**src/rtl/fptd_frame_loader_if.sv**
```systemverilog
// Serial LLR beat stream feeding the FPTD frame loader.
interface fptd_beat_if #(
    parameter int unsigned N = 4
);
    logic                In_Valid;
    logic                In_Ready;
    logic signed [N-1:0] In_Sys;
    logic signed [N-1:0] In_Par_U;
    logic signed [N-1:0] In_Par_L;
    logic                In_Bit;

    modport master (
        output In_Valid,
        output In_Sys,
        output In_Par_U,
        output In_Par_L,
        output In_Bit,
        input  In_Ready
    );

    modport slave (
        input  In_Valid,
        input  In_Sys,
        input  In_Par_U,
        input  In_Par_L,
        input  In_Bit,
        output In_Ready
    );
endinterface

```
**src/rtl/fptd_frame_loader.sv**
```systemverilog
// Frame loader for the FPTD turbo-decoder core: assembles serial LLR beats
// into the core's parallel frame vectors, launches a decode and keeps BER
// statistics from the per-frame error counts the core reports back.
module fptd_frame_loader #(
    parameter int unsigned FL = 104,
    parameter int unsigned N  = 4,
    parameter int unsigned EW = 24,
    parameter int unsigned CW = 16
) (
    input  logic                 Clock,
    input  logic                 nReset,
    fptd_beat_if.slave           beat,
    input  logic                 Clear_Stats,
    output logic                 Start,
    input  logic                 Ready,
    input  logic                 Valid_Data,
    input  logic [6:0]           Errors,
    output logic [FL-1:0]        b1_ideal,
    output logic [FL*N-1:0]      bua3,
    output logic [(FL+3)*N-1:0]  bua2,
    output logic [3*N-1:0]       but1,
    output logic [(FL+3)*N-1:0]  bla2,
    output logic [3*N-1:0]       blt1,
    output logic                 Frame_Done,
    output logic [6:0]           Last_Errors,
    output logic [EW-1:0]        Total_Errors,
    output logic [CW-1:0]        Frame_Count
);
    localparam int unsigned BEATS = FL + 6;
    localparam int unsigned KW    = $clog2(BEATS);
    localparam int unsigned LAST  = BEATS - 1;

    typedef enum logic [1:0] {
        S_LOAD,
        S_ARM,
        S_DECODE
    } state_t;

    state_t        state;
    logic [KW-1:0] k;
    logic          vd_q;
    logic          accept_c;
    logic          capture_c;
    logic [EW:0]   sum_c;

    // Beats are only taken while loading; ready is a pure decode of the state register.
    assign beat.In_Ready = (state == S_LOAD);
    assign accept_c      = beat.In_Valid && (state == S_LOAD);
    assign capture_c     = (state == S_DECODE) && Valid_Data && !vd_q;
    assign sum_c         = {1'b0, Total_Errors} + (EW+1)'(Errors);

    // Frame FSM: beat routing into the frame buffers, start request, result capture.
    always_ff @(posedge Clock or negedge nReset) begin
        if (!nReset) begin
            state       <= S_LOAD;
            k           <= '0;
            vd_q        <= 1'b0;
            Start       <= 1'b0;
            Frame_Done  <= 1'b0;
            Last_Errors <= '0;
            b1_ideal    <= '0;
            bua3        <= '0;
            bua2        <= '0;
            but1        <= '0;
            bla2        <= '0;
            blt1        <= '0;
        end else begin
            Start      <= 1'b0;
            Frame_Done <= 1'b0;
            vd_q       <= Valid_Data;
            case (state)
                S_LOAD: begin
                    if (accept_c) begin
                        for (int i = 0; i < int'(FL); i++) begin
                            if (k == KW'(i)) begin
                                b1_ideal[i]      <= beat.In_Bit;
                                bua3[i*N +: N]   <= beat.In_Sys;
                                bua2[i*N +: N]   <= beat.In_Par_U;
                                bla2[i*N +: N]   <= beat.In_Par_L;
                            end
                        end
                        for (int j = 0; j < 3; j++) begin
                            if (k == KW'(int'(FL) + j)) begin
                                but1[j*N +: N]                <= beat.In_Sys;
                                bua2[(int'(FL) + j)*N +: N]   <= beat.In_Par_U;
                            end
                            if (k == KW'(int'(FL) + 3 + j)) begin
                                blt1[j*N +: N]                <= beat.In_Sys;
                                bla2[(int'(FL) + j)*N +: N]   <= beat.In_Par_L;
                            end
                        end
                        if (k == KW'(LAST)) begin
                            k     <= '0;
                            state <= S_ARM;
                        end else begin
                            k <= k + KW'(1);
                        end
                    end
                end
                S_ARM: begin
                    if (Ready) begin
                        Start <= 1'b1;
                        state <= S_DECODE;
                    end
                end
                S_DECODE: begin
                    if (capture_c) begin
                        Last_Errors <= Errors;
                        Frame_Done  <= 1'b1;
                        state       <= S_LOAD;
                    end
                end
                default: state <= S_LOAD;
            endcase
        end
    end

    // Running statistics: saturating error total and wrapping frame count.
    always_ff @(posedge Clock or negedge nReset) begin
        if (!nReset) begin
            Total_Errors <= '0;
            Frame_Count  <= '0;
        end else if (Clear_Stats) begin
            Total_Errors <= capture_c ? EW'(Errors) : '0;
            Frame_Count  <= capture_c ? CW'(1) : '0;
        end else if (capture_c) begin
            Total_Errors <= sum_c[EW] ? '1 : sum_c[EW-1:0];
            Frame_Count  <= Frame_Count + CW'(1);
        end
    end
endmodule

```
**src/flat_wrapper.sv**
```systemverilog
// flat-port wrapper written by rule: the top's interface ports become plain ports
module fptd_frame_loader_flat 
#(
    parameter int unsigned FL = 104,
    parameter int unsigned N  = 4,
    parameter int unsigned EW = 24,
    parameter int unsigned CW = 16
)
  (Clock, nReset, Clear_Stats, Start, Ready, Valid_Data, Errors, b1_ideal, bua3, bua2, but1, bla2, blt1, Frame_Done, Last_Errors, Total_Errors, Frame_Count, beat_In_Valid, beat_In_Sys, beat_In_Par_U, beat_In_Par_L, beat_In_Bit, beat_In_Ready);
  fptd_beat_if #(.N(N)) beat_i ();
  input  logic Clock;
  input  logic nReset;
  input  logic Clear_Stats;
  output logic Start;
  input  logic Ready;
  input  logic Valid_Data;
  input  logic [6:0] Errors;
  output logic [FL-1:0] b1_ideal;
  output logic [FL*N-1:0] bua3;
  output logic [(FL+3)*N-1:0] bua2;
  output logic [3*N-1:0] but1;
  output logic [(FL+3)*N-1:0] bla2;
  output logic [3*N-1:0] blt1;
  output logic Frame_Done;
  output logic [6:0] Last_Errors;
  output logic [EW-1:0] Total_Errors;
  output logic [CW-1:0] Frame_Count;
  input wire logic [$bits(beat_i.In_Valid)-1:0] beat_In_Valid;
  input wire logic [$bits(beat_i.In_Sys)-1:0] beat_In_Sys;
  input wire logic [$bits(beat_i.In_Par_U)-1:0] beat_In_Par_U;
  input wire logic [$bits(beat_i.In_Par_L)-1:0] beat_In_Par_L;
  input wire logic [$bits(beat_i.In_Bit)-1:0] beat_In_Bit;
  output wire logic [$bits(beat_i.In_Ready)-1:0] beat_In_Ready;
  assign beat_i.In_Valid = beat_In_Valid;
  assign beat_i.In_Sys = beat_In_Sys;
  assign beat_i.In_Par_U = beat_In_Par_U;
  assign beat_i.In_Par_L = beat_In_Par_L;
  assign beat_i.In_Bit = beat_In_Bit;
  assign beat_In_Ready = beat_i.In_Ready;
  fptd_frame_loader #(.FL(FL), .N(N), .EW(EW), .CW(CW)) u_core (.Clock(Clock), .nReset(nReset), .beat(beat_i), .Clear_Stats(Clear_Stats), .Start(Start), .Ready(Ready), .Valid_Data(Valid_Data), .Errors(Errors), .b1_ideal(b1_ideal), .bua3(bua3), .bua2(bua2), .but1(but1), .bla2(bla2), .blt1(blt1), .Frame_Done(Frame_Done), .Last_Errors(Last_Errors), .Total_Errors(Total_Errors), .Frame_Count(Frame_Count));
endmodule
```
**config.mk**
```make
export PLATFORM = asap7
export DESIGN_NAME = fptd_frame_loader_flat
export DESIGN_NICKNAME = d
export VERILOG_FILES = /design/src/rtl/fptd_frame_loader_if.sv /design/src/rtl/fptd_frame_loader.sv /design/src/flat_wrapper.sv
export SDC_FILE = /design/constraint.sdc
export NUM_CORES = 2
export LEC_CHECK = 0
export BUFFER_PORTS_ARGS = -buffer_cell BUFx3_ASAP7_75t_R
export CAP_MARGIN = 20
export CORE_AREA = 0.5 0.5 50.4 50.6
export CORNER = WC
export DETAILED_ROUTE_END_ITERATION = 6
export DIE_AREA = 0 0 50.9 51.1
export SLEW_MARGIN = 15
export SYNTH_ARGS = -nofsm -noshare
export SYNTH_HDL_FRONTEND = slang
export SYNTH_SLANG_ARGS = --single-unit
export TNS_END_PERCENT = 100
```
**constraint.sdc**
```tcl
# times in ps, capacitances in fF
create_clock -name Clock -period 1185 [get_ports Clock]
set_input_delay 177.75 -clock Clock [delete_from_list [all_inputs] [get_ports Clock]]
set_output_delay 177.75 -clock Clock [all_outputs]
set_load 10 [all_outputs]
```
==> metrics.cfg <==
[run_status]
outcome=finished clean

[floorplanning]
die_h_um=51.1
io_pins=1476
design.core.area_um2=2490
start_util_pct=37.5
dieWidth_um=50.9
rows=185
die-area_um2=2600

[logic_synthesis]
synth_area_per_cell_um2=0.142
yosysUniqueCellTypes=38
ys.flop_type=DFFASRHQNx1
netlist_instances=6569
synth-seq-cells=1459
syn_area_um2=934
synth_most_common_cell=INVx1
synthTopCellsByCount=INVx1, DFFASRHQNx1, NOR2x1
synth.largest_area_cell=DFFASRHQNx1
ys_top_cells_by_area=DFFASRHQNx1, NOR2x1, AO21x1
ys_async_sr_fraction_pct=100
yosys_warnings=1
synth_top_area_share_pct=59.2
seq_area_frac_synth_pct=59.2

[hold_path]
hold_path_class=in2async

[place]
port_buffers=1475
hpwl_um=21800
place_inst=9617
gp_congestion=0.592

[timing]
fmax_mhz=1480
period_needed_ps=676
post-route-period-util_pct=57.0
slew_violations=0
worst_pin_slew_ps=250
skew_ps=18.6
rsz0062_at_grt=false
slew_headroom_pct=21.9
finalSetupTns_ps=0
hold_violations=0
setup_viol=0

[critical_path]
crit_required_ps=1310
crit_fanout=26
end_kind=register
cp_slowest_stage_delay_ps=153
ff2ff_setup_slack_ps=509
critPathKind=reg2reg
critPathLaunchType=register
slowest_stage=AND3x1
critPathArrivalTime_ps=801
worstPathCellList=AND2x2 -> AND4x1 -> AND3x1 -> AND2x2 -> NOR2x1 -> AO21x1
cp_common_cell=AND2x2

[detailed_routing]
post_drt_wl_per_cell_um=3.14
ant_nets=0
vias=69925
drt_iter0_markers=1965
viasPerCell=7.15
routed_wl_um=30700
firstDrtPassIters=6
drc=0

[finish]
area_growth_pct=24.8
drive_gt1_share_pct=20.4
n_fill_cell=12749
layout.nets=9275
multiInputGateArea_um2=283
seq_area_um2=553
finalNonFillerCells=9775
diodes=0

[global_routing]
overflow=0
grt_pass1_wl_um=42100
grt_usage_pct=13.7
grt_pass1_vias=59322
grt_max_degree=121

[clock_network]
h-tree-depth=3
cts.path.max_buffers=3
postCtsHoldBufs=0
cts_resized=0
path_clk_slew_ps=21
ctsRootBufferMaster=BUFx16f
cts_tree=built
clock_latency_ps=142
clock_sinks=1459
numCtsBuffers=84
cts_setup_buffers=0

[pwr]
vdd_drop_max_mv=2.00
power_density_nw_per_um2=5240
p_total_mw=6.11
power_leakage_nw=12300

[run]
cap_violations=0

[routing by layer]
metal / vias to the layer above / share of wire [%] / global-route usage, % / routed length (um)
M7: - / 0 / 0 / 0
M6: 0 / 0.0033 / 0 / 1
M5: 4 / 3.5 / 2.85 / 1080
M4: 970 / 15 / 6.01 / 4480
M3: 5794 / 47 / 26.8 / 14400
M2: 39709 / 35 / 32.0 / 10800
M1: 23448 / - / - / -
[power by group]
part | leakage, nW | total (mW) | internal, mW | switching, mW
Combinational | 7060 | 3.05 | 0.948 | 2.10
Sequential | 4230 | 1.99 | 1.70 | 0.287
Clock | 985 | 1.06 | 0.630 | 0.429
[critical path, delay by kind of cell, from the launching register on]
kind               cells  cell delay, ps
AOI/OAI and AO/OA      1              40
DFF                    1             103
and+or+nand+nor        5             495
[final timing paths]
path	end	start	depth (start not counted)
worst min-delay path	u_core.but1[9]	nReset	1
worst max-delay path	u_core.b1_ideal[1]	u_core.state[1]	6
min in group Clock	u_core.vd_q	Valid_Data	1
worst max register to register	u_core.b1_ideal[1]	u_core.state[1]	6
max in group asynchronous	u_core.bua3[261]	nReset	4
worst min register to register	u_core.Total_Errors[23]	u_core.Total_Errors[23]	1
[through the flow]
| step | setup slack [ps] | area [um^2] | hold slack [ps] | utilization (%) |
|---|---|---|---|---|
| final | 509 | 1170 | 34.6 | 46.8 |
| after floorplan | 523 | 998 | 89.9 | - |
| after global placement | 482 | 1120 | 97.6 | 44.9 |
| after CTS | 507 | 1160 | 17.3 | 46.7 |
| after global routing | 474 | 1170 | 19.1 | 46.8 |
| after detailed placement | 475 | 1120 | 95.5 | 44.9 |
[kinds of logic after synthesis]
kind of cell               count (synthesis)  synth area share, %
xor gates and xnor gates                  16                0.275
DFF                                     1459                 59.2
buffers and inverters                   1928                 10.5
adders and majority gates                  2               0.0359
other                                      1              0.00468
and+or+nand+nor                         1670                 15.7
AOI/OAI and AO/OA                       1493                 14.3
[cell type report]
type | instances | share of cell area, %
Clock buffer | 118 | 3.56
Timing Repair Buffer | 1591 | 12.2
Multi-Input combinational cell | 3181 | 24.3
Inverter | 1472 | 5.53
Tap cell | 463 | 1.16
Clock inverter | 32 | 0.396
Tie cell | 1459 | 5.47
Sequential cell | 1459 | 47.4
[state kept, by name (all words and copies together) (netlist names)]
name                 flops
u_core.Last_Errors       7
u_core.bua3            416
u_core.k                 7
u_core.Frame_Done        1
u_core.Total_Errors     24
u_core.bua2            428
u_core.vd_q              1
u_core.b1_ideal        104
u_core.bla2            428
u_core.state             2
u_core.but1             12
u_core.Frame_Count      16
u_core.blt1             12
u_core.Start             1
[cell usage in the layout, fill, tap and decap left out, types with 12 or more instances in the layout]
cell type,n
OA211x2,15
AND3x1,50
XNOR2x2,12
OR2x2,12
INVx1,1470
TIEHIx1,1459
AO21x1,1421
BUFx3,1475
BUFx5,38
NOR2x1,1426
BUFx10,14
AND2x2,96
BUFx2,70
OR4x1,12
OR3x1,42
OAI21x1,14
DFFASRHQNx1,1459
INVx3,12
BUFx24,79
Power figures use the tool's default switching activity.
